[src/rtl/motor_duty_sequencer.sv]
// Per-channel duty update sequencer: snapshots PID corrections on a control-rate
// strobe, slews/saturates each duty in turn, then streams one telemetry record per channel.
module motor_duty_sequencer #(
  parameter int NUM_CH         = 2,
  parameter int PWM_RESOLUTION = 16,
  parameter int RPM_RESOLUTION = 10,
  parameter int DUTY_INIT      = 27000,
  parameter int DUTY_MIN       = 0,
  parameter int DUTY_MAX       = 49151,
  parameter int SLEW_MAX       = 4096
) (
  input  logic                                     clk,
  input  logic                                     reset,
  input  logic                                     update_en,
  input  logic                                     motor_en,
  input  logic [NUM_CH*(PWM_RESOLUTION+1)-1:0]     correction,
  input  logic [NUM_CH*RPM_RESOLUTION-1:0]         rpm_measured,
  output logic [NUM_CH*PWM_RESOLUTION-1:0]         duty_out,
  output logic [NUM_CH-1:0]                        sat_hi,
  output logic [NUM_CH-1:0]                        sat_lo,
  output logic [NUM_CH-1:0]                        slew_hit,
  output logic                                     busy,
  output logic                                     overrun,
  input  logic                                     tlm_full,
  output logic                                     tlm_wr_en,
  output logic [63:0]                              tlm_din,
  output logic [15:0]                              tlm_drop_cnt
);

  // state    | meaning
  // S_IDLE   | waiting for update_en; snapshot taken on the strobe
  // S_UPDATE | one channel per cycle: slew limit, add, saturate
  // S_LOG    | one telemetry record per cycle, channel 0 first

  localparam int PW   = PWM_RESOLUTION;
  localparam int RW   = RPM_RESOLUTION;
  localparam int CW   = (NUM_CH > 1) ? $clog2(NUM_CH) : 1;
  localparam int SW   = PW + 2;
  localparam int LAST = NUM_CH - 1;

  localparam logic signed [SW-1:0] SLEW_P = SW'(SLEW_MAX);
  localparam logic signed [SW-1:0] SLEW_N = SW'(-SLEW_MAX);
  localparam logic signed [SW-1:0] DMAX_S = SW'(DUTY_MAX);
  localparam logic signed [SW-1:0] DMIN_S = SW'(DUTY_MIN);

  typedef enum logic [1:0] {S_IDLE, S_UPDATE, S_LOG} state_t;

  state_t          state_q, state_d;
  logic [CW-1:0]   idx_q, idx_d;
  logic            snap;

  logic [PW:0]     corr_q [NUM_CH];
  logic [RW-1:0]   rpm_q  [NUM_CH];
  logic [PW-1:0]   duty_q [NUM_CH];
  logic [NUM_CH-1:0] sat_hi_q, sat_lo_q, slew_hit_q;
  logic            overrun_q;
  logic            wr_q;
  logic [63:0]     din_q;
  logic [15:0]     drop_q;

  logic [PW:0]            corr_cur;
  logic signed [SW-1:0]   corr_ext, corr_lim, sum;
  logic                   slew_c, hi_c, lo_c;
  logic [PW-1:0]          duty_new;
  logic [63:0]            rec;

  always_ff @(posedge clk) begin
    if (reset) begin
      state_q <= S_IDLE;
      idx_q   <= '0;
    end else begin
      state_q <= state_d;
      idx_q   <= idx_d;
    end
  end

  always_comb begin
    state_d = state_q;
    idx_d   = idx_q;
    snap    = 1'b0;
    case (state_q)
      S_IDLE: begin
        if (update_en) begin
          state_d = S_UPDATE;
          idx_d   = '0;
          snap    = 1'b1;
        end
      end
      S_UPDATE: begin
        if (idx_q == CW'(LAST)) begin
          state_d = S_LOG;
          idx_d   = '0;
        end else begin
          idx_d = idx_q + CW'(1);
        end
      end
      S_LOG: begin
        if (idx_q == CW'(LAST)) begin
          state_d = S_IDLE;
          idx_d   = '0;
        end else begin
          idx_d = idx_q + CW'(1);
        end
      end
      default: state_d = S_IDLE;
    endcase
  end

  // Sum is one bit wider than {0,duty} so a full-scale duty plus a positive
  // correction can never wrap before the saturation compare.
  always_comb begin
    corr_cur = corr_q[idx_q];
    corr_ext = $signed({corr_cur[PW], corr_cur});
    slew_c   = 1'b0;
    hi_c     = 1'b0;
    lo_c     = 1'b0;
    corr_lim = corr_ext;
    if (corr_ext > SLEW_P) begin
      corr_lim = SLEW_P;
      slew_c   = 1'b1;
    end else if (corr_ext < SLEW_N) begin
      corr_lim = SLEW_N;
      slew_c   = 1'b1;
    end
    sum = $signed({2'b00, duty_q[idx_q]}) + corr_lim;
    if (sum > DMAX_S) begin
      duty_new = PW'(DUTY_MAX);
      hi_c     = 1'b1;
    end else if (sum < DMIN_S) begin
      duty_new = PW'(DUTY_MIN);
      lo_c     = 1'b1;
    end else begin
      duty_new = sum[PW-1:0];
    end
    rec = {8'(idx_q), 16'(rpm_q[idx_q]), {(24-PW-1){corr_cur[PW]}}, corr_cur,
           16'(duty_q[idx_q])};
  end

  always_ff @(posedge clk) begin
    if (reset) begin
      for (int k = 0; k < NUM_CH; k++) begin
        corr_q[k] <= '0;
        rpm_q[k]  <= '0;
        duty_q[k] <= PW'(DUTY_INIT);
      end
      sat_hi_q   <= '0;
      sat_lo_q   <= '0;
      slew_hit_q <= '0;
      overrun_q  <= 1'b0;
      wr_q       <= 1'b0;
      din_q      <= '0;
      drop_q     <= '0;
    end else begin
      wr_q <= 1'b0;
      if (snap) begin
        for (int k = 0; k < NUM_CH; k++) begin
          corr_q[k] <= correction[k*(PW+1) +: PW+1];
          rpm_q[k]  <= rpm_measured[k*RW +: RW];
        end
      end
      if (update_en && (state_q != S_IDLE)) overrun_q <= 1'b1;
      if (state_q == S_UPDATE) begin
        if (motor_en) begin
          duty_q[idx_q]     <= duty_new;
          sat_hi_q[idx_q]   <= hi_c;
          sat_lo_q[idx_q]   <= lo_c;
          slew_hit_q[idx_q] <= slew_c;
        end else begin
          duty_q[idx_q]     <= PW'(DUTY_INIT);
          sat_hi_q[idx_q]   <= 1'b0;
          sat_lo_q[idx_q]   <= 1'b0;
          slew_hit_q[idx_q] <= 1'b0;
        end
      end
      if ((state_q == S_LOG) && motor_en) begin
        if (!tlm_full) begin
          wr_q  <= 1'b1;
          din_q <= rec;
        end else if (drop_q != 16'hFFFF) begin
          drop_q <= drop_q + 16'd1;
        end
      end
    end
  end

  for (genvar g = 0; g < NUM_CH; g++) begin : g_lane
    assign duty_out[g*PW +: PW] = duty_q[g];
  end

  assign sat_hi       = sat_hi_q;
  assign sat_lo       = sat_lo_q;
  assign slew_hit     = slew_hit_q;
  assign busy         = (state_q != S_IDLE);
  assign overrun      = overrun_q;
  assign tlm_wr_en    = wr_q;
  assign tlm_din      = din_q;
  assign tlm_drop_cnt = drop_q;

endmodule

[config.mk]
export PLATFORM = ihp-sg13g2
export DESIGN_NAME = motor_duty_sequencer
export DESIGN_NICKNAME = d
export VERILOG_FILES = /design/src/rtl/motor_duty_sequencer.sv
export SDC_FILE = /design/constraint.sdc
export NUM_CORES = 1
export LEC_CHECK = 0
export BUFFER_PORTS_ARGS = -buffer_cell sg13g2_buf_4
export CAP_MARGIN = 30
export CORE_AREA = 18 18 249 195
export DETAILED_ROUTE_END_ITERATION = 6
export DIE_AREA = 0 0 267 213
export GPL_ROUTABILITY_DRIVEN = 1
export PLACE_DENSITY_LB_ADDON = 0.15
export SETUP_SLACK_MARGIN = 0.5
export SLEW_MARGIN = 30
export SYNTH_ARGS = -nofsm -noshare
export SYNTH_HDL_FRONTEND = slang
export SYNTH_SLANG_ARGS = --single-unit
export TNS_END_PERCENT = 30
[constraint.sdc]
create_clock -name clk -period 2.64 [get_ports clk]
set_input_delay 0.264 -clock clk [delete_from_list [all_inputs] [get_ports clk]]
set_output_delay 0.264 -clock clk [all_outputs]
set_load 0.005 [all_outputs]
==> results of run 1 <==
## worst max path at each step
stage | endpoint | cells past startpoint | startpoint | slack, ns
final | duty_q[1][14] | 14 | flip-flop | 0.52
after global routing | duty_q[1][14] | 16 | flip-flop | 0.39
after CTS | sat_hi[1] | 12 | flip-flop | 0.49
after detailed placement | duty_q[1][9] | 13 | flip-flop | 0.01
after global placement | duty_q[1][8] | 13 | flip-flop | 0.15
after floorplan | duty_q[0][8] | 14 | flip-flop | 0.72
## layout by cell type, fill, tap and decap left out, types with 8 or more instances in the layout
master / synthesis / layout
nor2_1: 135 / 133
tiehi: 1 / 158
buf_4: 4 / 170
xnor2_1: 24 / 24
nand3_1: 30 / 30
dfrbpq_1: 158 / 157
a21o_1: 18 / 17
tielo: 1 / 13
a22oi_1: 85 / 85
buf_2: 14 / 19
buf_8: 5 / 36
nor3_1: 54 / 54
mux2_1: 37 / 31
nand4_1: 11 / 11
o21ai_1: 45 / 45
mux2_2: 2 / 8
and2_1: 17 / 17
xor2_1: 16 / 16
nand2b_1: 12 / 12
inv_1: 86 / 88
nand2_1: 71 / 71
buf_1: 86 / 83
buf_16: 1 / 16
nor4_1: 9 / 8
a21oi_1: 45 / 42
nor2b_1: 22 / 22
## flip-flops by register name (all words and copies together) (netlist names), named ones only
register and count:
tlm_din 44, corr_q 34, duty_q 32, rpm_q 20, tlm_drop_cnt 16, sat_hi 2
sat_lo 2, slew_hit 2, state_q 2, idx_q 1, overrun 1, tlm_wr_en 1
## power by group
group | switching, uW | internal (uW) | total, uW
Clock | 810 | 1800 | 2610
Sequential | 72.9 | 3350 | 3420
Combinational | 491 | 399 | 891
Total | 1370 | 5540 | 6920
## metal layers
layer	vias to the layer above	track usage, %	part of all wire, %
Metal5	-	0	0
Metal4	0	0.0538	1.7
Metal3	103	16.3	51
Metal2	3474	18.8	48
Metal1	4145	-	-
## metrics by stage
stage	util, %	std cells	hold slack, ns	instance area, um^2	power [uW]
floorplan	-	1193	0.269	17100	4040
global placement	47.6	1328	0.282	19100	4260
detailed placement	47.6	1328	0.281	19100	4270
CTS	51.7	1387	0.0351	20700	6900
global route	52.3	1409	0.0278	21000	7160
finish	52.3	1409	0.0610	21000	6920
## timing repair
| item | CTS | global route |
|---|---|---|
| gates cloned | 0 | 0 |
| setup buffers | 8 | 22 |
| pin swaps | 4 | 18 |
| resized for setup | 20 | 26 |
| endpoints found under the setup margin | 36 | 36 |
## kinds of logic after synthesis
logic type | count (synthesis)
other | 2
xor gates and xnor gates | 40
DFF | 158
and+or+nand+nor | 389
AOI/OAI and AO/OA | 200
buffers and inverters | 196
muxes | 39
## layout make-up
class / count / share of cell area [%]
multi-input combinational: 668 / 31.9
timing repair buffer: 275 / 15.8
sequential: 158 / 36.9
clock buffer: 49 / 7.17
clock inverter: 2 / 0.0519
inverter: 86 / 2.23
tie: 171 / 5.92
==> flow_metrics.tcl, run 1 <==
set metrics [dict create \
    cp_slowest_cell "dfrbpq_2" \
    yosys_warnings 2 \
    wl_per_cell_um 26.9 \
    fin_crit_ns 2.12 \
    die_y_um 213 \
    ant_nets 0 \
    antenna_found_initial 0 \
    cts_buffers 49 \
    cts_max_path_buffers 3 \
    io_buffers 166 \
    reg2reg_slack_ns 0.52 \
    vias 7722 \
    cts_tree "done" \
    fin_nets 1468 \
    coreArea_um2 40100 \
    gp_congestion 0.534 \
    crit_fanout 8 \
    p_per_area_nw_per_um2 330 \
    rows 46 \
    synth_cell_types 38 \
    overflow 0 \
    avgViaCountPerCell 5.48 \
    synthXorXnorAreaFrac_pct 3.67 \
    failed_checks "max-fanout violations" \
    dp_slack_ns 0.00967 \
    ctsHoldBuffers 0 \
    worst_pin_slew_ns 0.487 \
    cts.sinks 158 \
    drt_pre_antenna_iters 4 \
    startpoint_type "flip-flop" \
    drc 0 \
    r2r-end "duty_q[1][14]" \
    hold_end "tlm_din[1]" \
    grt_max_degree 17 \
    dp_hpwl_um 30600 \
    wl_metal2_um 18100 \
    yosys_most_used_dff "dfrbpq_1" \
    wl_metal3_um 19200 \
    yosysTopAreaCell "dfrbpq_1" \
    drive_above_1_share_pct 18.9 \
    synth_common_cells "dfrbpq_1 (158), nor2_1 (135), buf_1 (86), inv_1 (86), a22oi_1 (85)" \
    cpPeakStageDelay_ns 0.25 \
    synth_top_area_share_pct 48.9 \
    synth.ff_latch_count 158 \
    worstPathRequired_ns 2.87 \
    antenna_cells 0 \
    synth_area_leaders "dfrbpq_1 (49%), nor2_1 (6.2%), a22oi_1 (5.8%)" \
    clock_latency_ns 0.37 \
    drv_fanout 1 \
    area_delta_synth_final_pct 32.4 \
    outcome "complete, but fails checks" \
    track_usage_pct 8.73 \
    synthMostInstantiatedCell "dfrbpq_1" \
    syn_avg_cell_area_um2 15.5 \
    drt_wl_total_um 37900 \
    postSynthCellCount 1024 \
    synthSimpleGateAreaFrac_pct 20.7 \
    max_freq_mhz 472 \
    dr_wl_metal4_um 627 \
    drv_cap 0 \
    synth.area.mux_share_pct 4.49 \
    drt_iter0_markers 267 \
    chipWidth_um 267 \
    hp-class "input pin to flip-flop" \
    p_leak_uw 1.32 \
    clkTransAtPathRegs_ns 0.03 \
    dieArea_um2 56900 \
    synth_area_um2 15800 \
    cp-end-kind "flip-flop" \
    slew_headroom_pct 80.6 \
    crit_type "flip-flop to flip-flop" \
    critical-path-top-delay-family "buffers and inverters" \
    htree_levels 5 \
    grt_pass1_vias 8052 \
    drv_slew 0 \
    fin_ws_ns 0.521 \
    rr_worst_depth 14 \
    min_period_over_period_pct 80.3 \
    ir_drop_mv 9.41 \
    synth_compound_area_share_pct 13.1 \
    worstHoldStart "reset" \
    grt_pass1_wl_um 57200 \
    worstPathArrival_ns 2.35 \
    rsz0062_at_grt "yes" \
    fill_cells 2330 \
    seq_area_um2 7740 \
    root_buffer "buf_8" \
    synth_comb_area_leader "simple AND/OR/NAND/NOR gates" \
    num_io_pins 180 \
    final.setup.tns_ns 0 \
    crit_chain "mux2_2 -> nor4_2 -> mux2_2 -> buf_4 -> o21ai_1 -> a21oi_2 -> nand4_1 -> buf_2 -> a22oi_1 -> buf_2 -> buf_1 -> nand2b_1 -> a21o_1 -> a22oi_1" \
    critPathBufInv 4 \
    multi_input_area_um2 6690 \
    clock_skew_ns 0.00779 \
    start_util_pct 39.5 \
    tapCellCount 0 \
    finalHoldViolations 0 \
    seq_area_frac_synth_pct 48.9 \
    holdPathStages 2 \
    setup_viol 0 \
]
No activity file was read; power rests on OpenSTA's default activity.
==> inputs of run 2 (changes only) <==
==> constraint.sdc (replaced) <==
create_clock -name clk -period 1.7 [get_ports clk]
set_input_delay 0.17 -clock clk [delete_from_list [all_inputs] [get_ports clk]]
set_output_delay 0.17 -clock clk [all_outputs]
set_load 0.005 [all_outputs]
==> flow_metrics.tcl, run 2 (synthesis results as in run 1) <==
set metrics [dict create \
    outcome "complete, but fails checks" \
    failed_checks "max-fanout violations, negative setup slack" \
    clock_skew_ns 0.00869 \
    worstPathRequired_ns 1.94 \
    place_inst 1526 \
    final_common_cell "buf_1" \
    critical-path-top-delay-family "simple AND/OR/NAND/NOR gates" \
    num_io_pins 180 \
    min_period_over_period_pct 128 \
    p_per_area_nw_per_um2 468 \
    vias 8741 \
    drv_cap 0 \
    worst_pin_slew_ns 0.459 \
    antenna_found_initial 0 \
    track_usage_pct 9.55 \
    clkTransAtPathRegs_ns 0.03 \
    grt_pass1_wl_um 63000 \
    avgViaCountPerCell 5.23 \
    htree_levels 5 \
    largest_register_ffs 44 \
    drt_wl_total_um 41700 \
    crit_chain "mux2_2 -> buf_2 -> and4_1 -> mux2_2 -> buf_2 -> nand3b_1 -> a21oi_2 -> nand4_1 -> buf_2 -> a221oi_1 -> buf_4 -> nand2_1 -> o21ai_1 -> nor2b_1" \
    multi_input_area_um2 6830 \
    cp-end-kind "flip-flop" \
    wl_per_cell_um 25.0 \
    max_freq_mhz 458 \
    p_leak_uw 1.18 \
    fin_nets 1728 \
    dieArea_um2 56900 \
    overflow 0 \
    gp_congestion 0.554 \
    drv_slew 0 \
    drive_above_1_share_pct 22.5 \
    cts_tree "done" \
    start_util_pct 39.5 \
    fill_cells 2148 \
    cpMostUsedCell "buf_2" \
    dp_hpwl_um 32500 \
    finalHoldViolations 0 \
    antenna_cells 0 \
    cts_max_path_buffers 3 \
    fin_ws_ns -0.483 \
    worstPathArrival_ns 2.43 \
    ant_nets 0 \
    grt_pass1_vias 9312 \
    seq_area_um2 7750 \
    layout_common_cells "buf_1 (211), buf_4 (179), tiehi (158), dfrbpq_1 (155), nor2_1 (129)" \
    fin_crit_ns 2.18 \
    tapCellCount 0 \
    io_buffers 166 \
    rsz0062_at_grt "yes" \
    final.setup.tns_ns -15.18 \
    use_metal3_pct 17.2 \
    crit_fanout 7 \
    cp_slowest_cell "dfrbpq_2" \
    drt_pre_antenna_iters 4 \
    clock_latency_ns 0.37 \
    grt_use_metal2_pct 21.2 \
    fin_cells 1670 \
    grt_max_degree 17 \
    hp-class "input pin to flip-flop" \
    drc 0 \
    rows 46 \
    cts.sinks 158 \
    cpPeakStageDelay_ns 0.23 \
    critPathBufInv 4 \
    crit_type "flip-flop to flip-flop" \
    drt_iter0_markers 424 \
    slew_headroom_pct 81.7 \
    cts_buffers 49 \
    drv_fanout 1 \
    area_delta_synth_final_pct 52.9 \
    coreArea_um2 40100 \
    chipWidth_um 267 \
    ir_drop_mv 9.35 \
    startpoint_type "flip-flop" \
    setup_viol 36 \
    root_buffer "buf_8" \
    grt.busiest_layer "Metal2" \
    die_y_um 213 \
    grt.metal4_usage_pct 0.0923 \
]
run 2: changes by cell type in the layout (fill, tap and decap cells not counted), moves of 7 or more:
cell           previous run  this run
nor2b_2                   0         7
a21oi_1                  42        34
dlygate4sd3_1             0        56
nand2_1                  71        64
nand2_2                   1         8
a21oi_2                   3        11
buf_4                   170       179
nor2b_1                  22        15
buf_8                    36        63
buf_2                    19        57
buf_1                    83       211
run 2: path summary, 6_finish.rpt:
path / startpoint / slack (ns) / end / depth (start not counted)
hold / removal: motor_en / 0.03 / sat_hi[0] / 3
setup reg to reg: flip-flop / -0.48 / sat_hi[1] / 14
setup / recovery: flip-flop / -0.48 / sat_hi[1] / 14
hold reg to reg: overrun / 0.29 / overrun / 2
run 2: cell type report:
class / instances / area share [%]
timing repair buffer: 535 / 26.4
clock buffer: 50 / 6.24
multi-input combinational: 668 / 28.2
sequential: 158 / 32.0
tie: 171 / 5.13
clock inverter: 2 / 0.0450
inverter: 86 / 1.93
run 2: metal layers:
metal / wire length (um) / up-vias
Metal1: - / 4668
Metal2: 20300 / 3906
Metal3: 20300 / 161
Metal4: 987 / 6
Metal5: 109 / -
run 2: metrics by stage:
step	power (uW)	setup WS (ns)	area [um^2]	util, %	hold slack, ns
after CTS	11200	-0.366	23600	59.0	-0.0107
after floorplan	6270	-0.175	17100	-	0.269
after global placement	6890	-0.351	20800	51.9	0.281
after detailed placement	6900	-0.433	20800	51.9	0.283
final	11300	-0.483	24200	60.4	0.0266
after global routing	11700	-0.640	24200	60.4	0.0111
run 2: timing repair:
| action | in CTS | in global routing |
|---|---|---|
| setup endpoints to repair | 146 | 135 |
| pin swaps | 23 | 28 |
| hold endpoints to repair | 56 | 1 |
| setup buffers | 22 | 14 |
| resized for setup | 67 | 72 |
| hold buffers | 55 | 1 |
run 2: worst min-delay path, stage by stage:
cell and delay [ns]:
buf_4 0.08, nand3_1 0.06, a21oi_1 0.05
run 2: power by group:
| group | internal [uW] | switching, uW | total (uW) |
|---|---|---|---|
| registers | 5200 | 75.7 | 5270 |
| clock network | 2800 | 1310 | 4110 |
| logic | 996 | 945 | 1940 |
| total | 8990 | 2330 | 11300 |
==> inputs of run 3 (changes only) <==
--- a/config.mk
+++ b/config.mk
@@ -17,4 +17,3 @@
 export SYNTH_ARGS = -nofsm -noshare
 export SYNTH_HDL_FRONTEND = slang
 export SYNTH_SLANG_ARGS = --single-unit
-export TNS_END_PERCENT = 30
==> flow_metrics.tcl, run 3 (synthesis results as in run 1) <==
set metrics [dict create \
    outcome "complete, but fails checks" \
    failed_checks "max-fanout violations, negative setup slack" \
    drv_fanout 1 \
    finalHoldViolations 0 \
    fin_crit_ns 2.05 \
    worst_pin_slew_ns 0.455 \
    setup_viol 36 \
    rsz0062_at_grt "yes" \
    avgViaCountPerCell 5.19 \
    cts_buffers 49 \
    cp-end-kind "flip-flop" \
    power.total_uw 11200 \
    cpMostUsedCell "mux2_2" \
    fin_cells 1680 \
    hold_slack_ns 0.0280 \
    cts_tree "done" \
    drt_iter0_markers 326 \
    startpoint_type "flip-flop" \
    htree_levels 5 \
    grt_pass1_wl_um 63200 \
    tapCellCount 0 \
    largest_register_ffs 44 \
    dp_hpwl_um 33200 \
    clkTransAtPathRegs_ns 0.03 \
    num_io_pins 180 \
    min_period_over_period_pct 120 \
    io_buffers 166 \
    drt_wl_total_um 41600 \
    antenna_found_initial 0 \
    vias 8711 \
    critPathBufInv 2 \
    crit_fanout 8 \
    layout_common_cells "buf_1 (234), buf_4 (189), tiehi (158), dfrbpq_1 (152), nor2_1 (120)" \
    crit_type "flip-flop to flip-flop" \
    drt_pre_antenna_iters 4 \
    overflow 0 \
    root_buffer "buf_8" \
    clock_latency_ns 0.37 \
    ir_drop_mv 11.1 \
    fin_ws_ns -0.348 \
    track_usage_pct 9.58 \
    worstPathArrival_ns 2.28 \
    rows 46 \
    grt_max_degree 17 \
    die_y_um 213 \
    grt_pass1_vias 9166 \
    antenna_cells 0 \
    critical-path-top-delay-family "simple AND/OR/NAND/NOR gates" \
    area_delta_synth_final_pct 52.8 \
    coreArea_um2 40100 \
    place_inst 1526 \
    drc 0 \
    p_leak_uw 1.17 \
    dieArea_um2 56900 \
    start_util_pct 39.5 \
    final_common_cell "buf_1" \
    crit_chain "mux2_2 -> nor4_2 -> mux2_2 -> a21o_2 -> and3_1 -> nand4_1 -> buf_4 -> buf_1 -> a221oi_1 -> or3_1 -> a21o_1 -> a22oi_1" \
    max_freq_mhz 488 \
    cts_max_path_buffers 3 \
    chipWidth_um 267 \
    fin_util_pct 60.4 \
    clock_skew_ns 0.00494 \
    drive_above_1_share_pct 22.4 \
    hp-class "input pin to flip-flop" \
    drv_cap 0 \
    fin_nets 1738 \
    slew_headroom_pct 81.8 \
    cts.sinks 158 \
    cp_slowest_cell "dfrbpq_2" \
    cpPeakStageDelay_ns 0.25 \
    wl_per_cell_um 24.8 \
    gp_congestion 0.530 \
    ant_nets 0 \
    p_per_area_nw_per_um2 464 \
    worstPathRequired_ns 1.94 \
    drv_slew 0 \
]
run 3: cell type report:
type / count / area (um^2)
Multi-Input combinational cell: 668 / 6870
Tie cell: 171 / 1240
Fill cell: 2179 / 15900
Sequential cell: 158 / 7750
Clock buffer: 50 / 1510
Clock inverter: 2 / 10.9
Inverter: 86 / 468
Timing Repair Buffer: 545 / 6340
run 3: worst paths after layout:
path                            startpoint            end  slack [ns]  cells after the start
worst max-delay path             flip-flop  duty_q[0][14]       -0.35                     12
worst min-delay path              motor_en    slew_hit[0]        0.03                      3
worst max register to register   flip-flop  duty_q[0][14]       -0.35                     12
worst min register to register     overrun        overrun        0.29                      2
run 3: what timing repair did:
item / 4_1_cts / 5_1_grt
hold buffers: 56 / 0
gates cloned: 0 / 0
setup buffers: 30 / 16
hold endpoints to repair: 56 / 0
pin swaps: 21 / 20
endpoints found under the setup margin: 126 / 137
resized for setup: 64 / 71
run 3: through the flow:
stage	setup WS, ns	TNS (ns)	cell area, um^2
3_3_place_gp	-0.338	-10.01	20800
4_1_cts	-0.302	-9.45	23700
5_1_grt	-0.483	-15.81	24200
2_1_floorplan	-0.173	-4.96	17200
6_report	-0.348	-11.10	24200
3_5_place_dp	-0.408	-12.99	20800
run 3: per-layer routing:
| metal | track usage, % | wire length, um | vias up |
|---|---|---|---|
| Metal5 | 0 | 18 | - |
| Metal4 | 0 | 837 | 2 |
| Metal3 | 17.3 | 20300 | 136 |
| Metal2 | 21.5 | 20500 | 3873 |
| Metal1 | - | - | 4700 |
run 3: where the power goes:
group | switching [uW] | internal (uW)
Combinational | 913 | 934
Sequential | 84.0 | 5200
Clock | 1290 | 2800
run 3: tightest hold or removal path, cell delays in order:
cell and delay, ns:
buf_4 0.08, nand3_1 0.05, a21oi_1 0.05
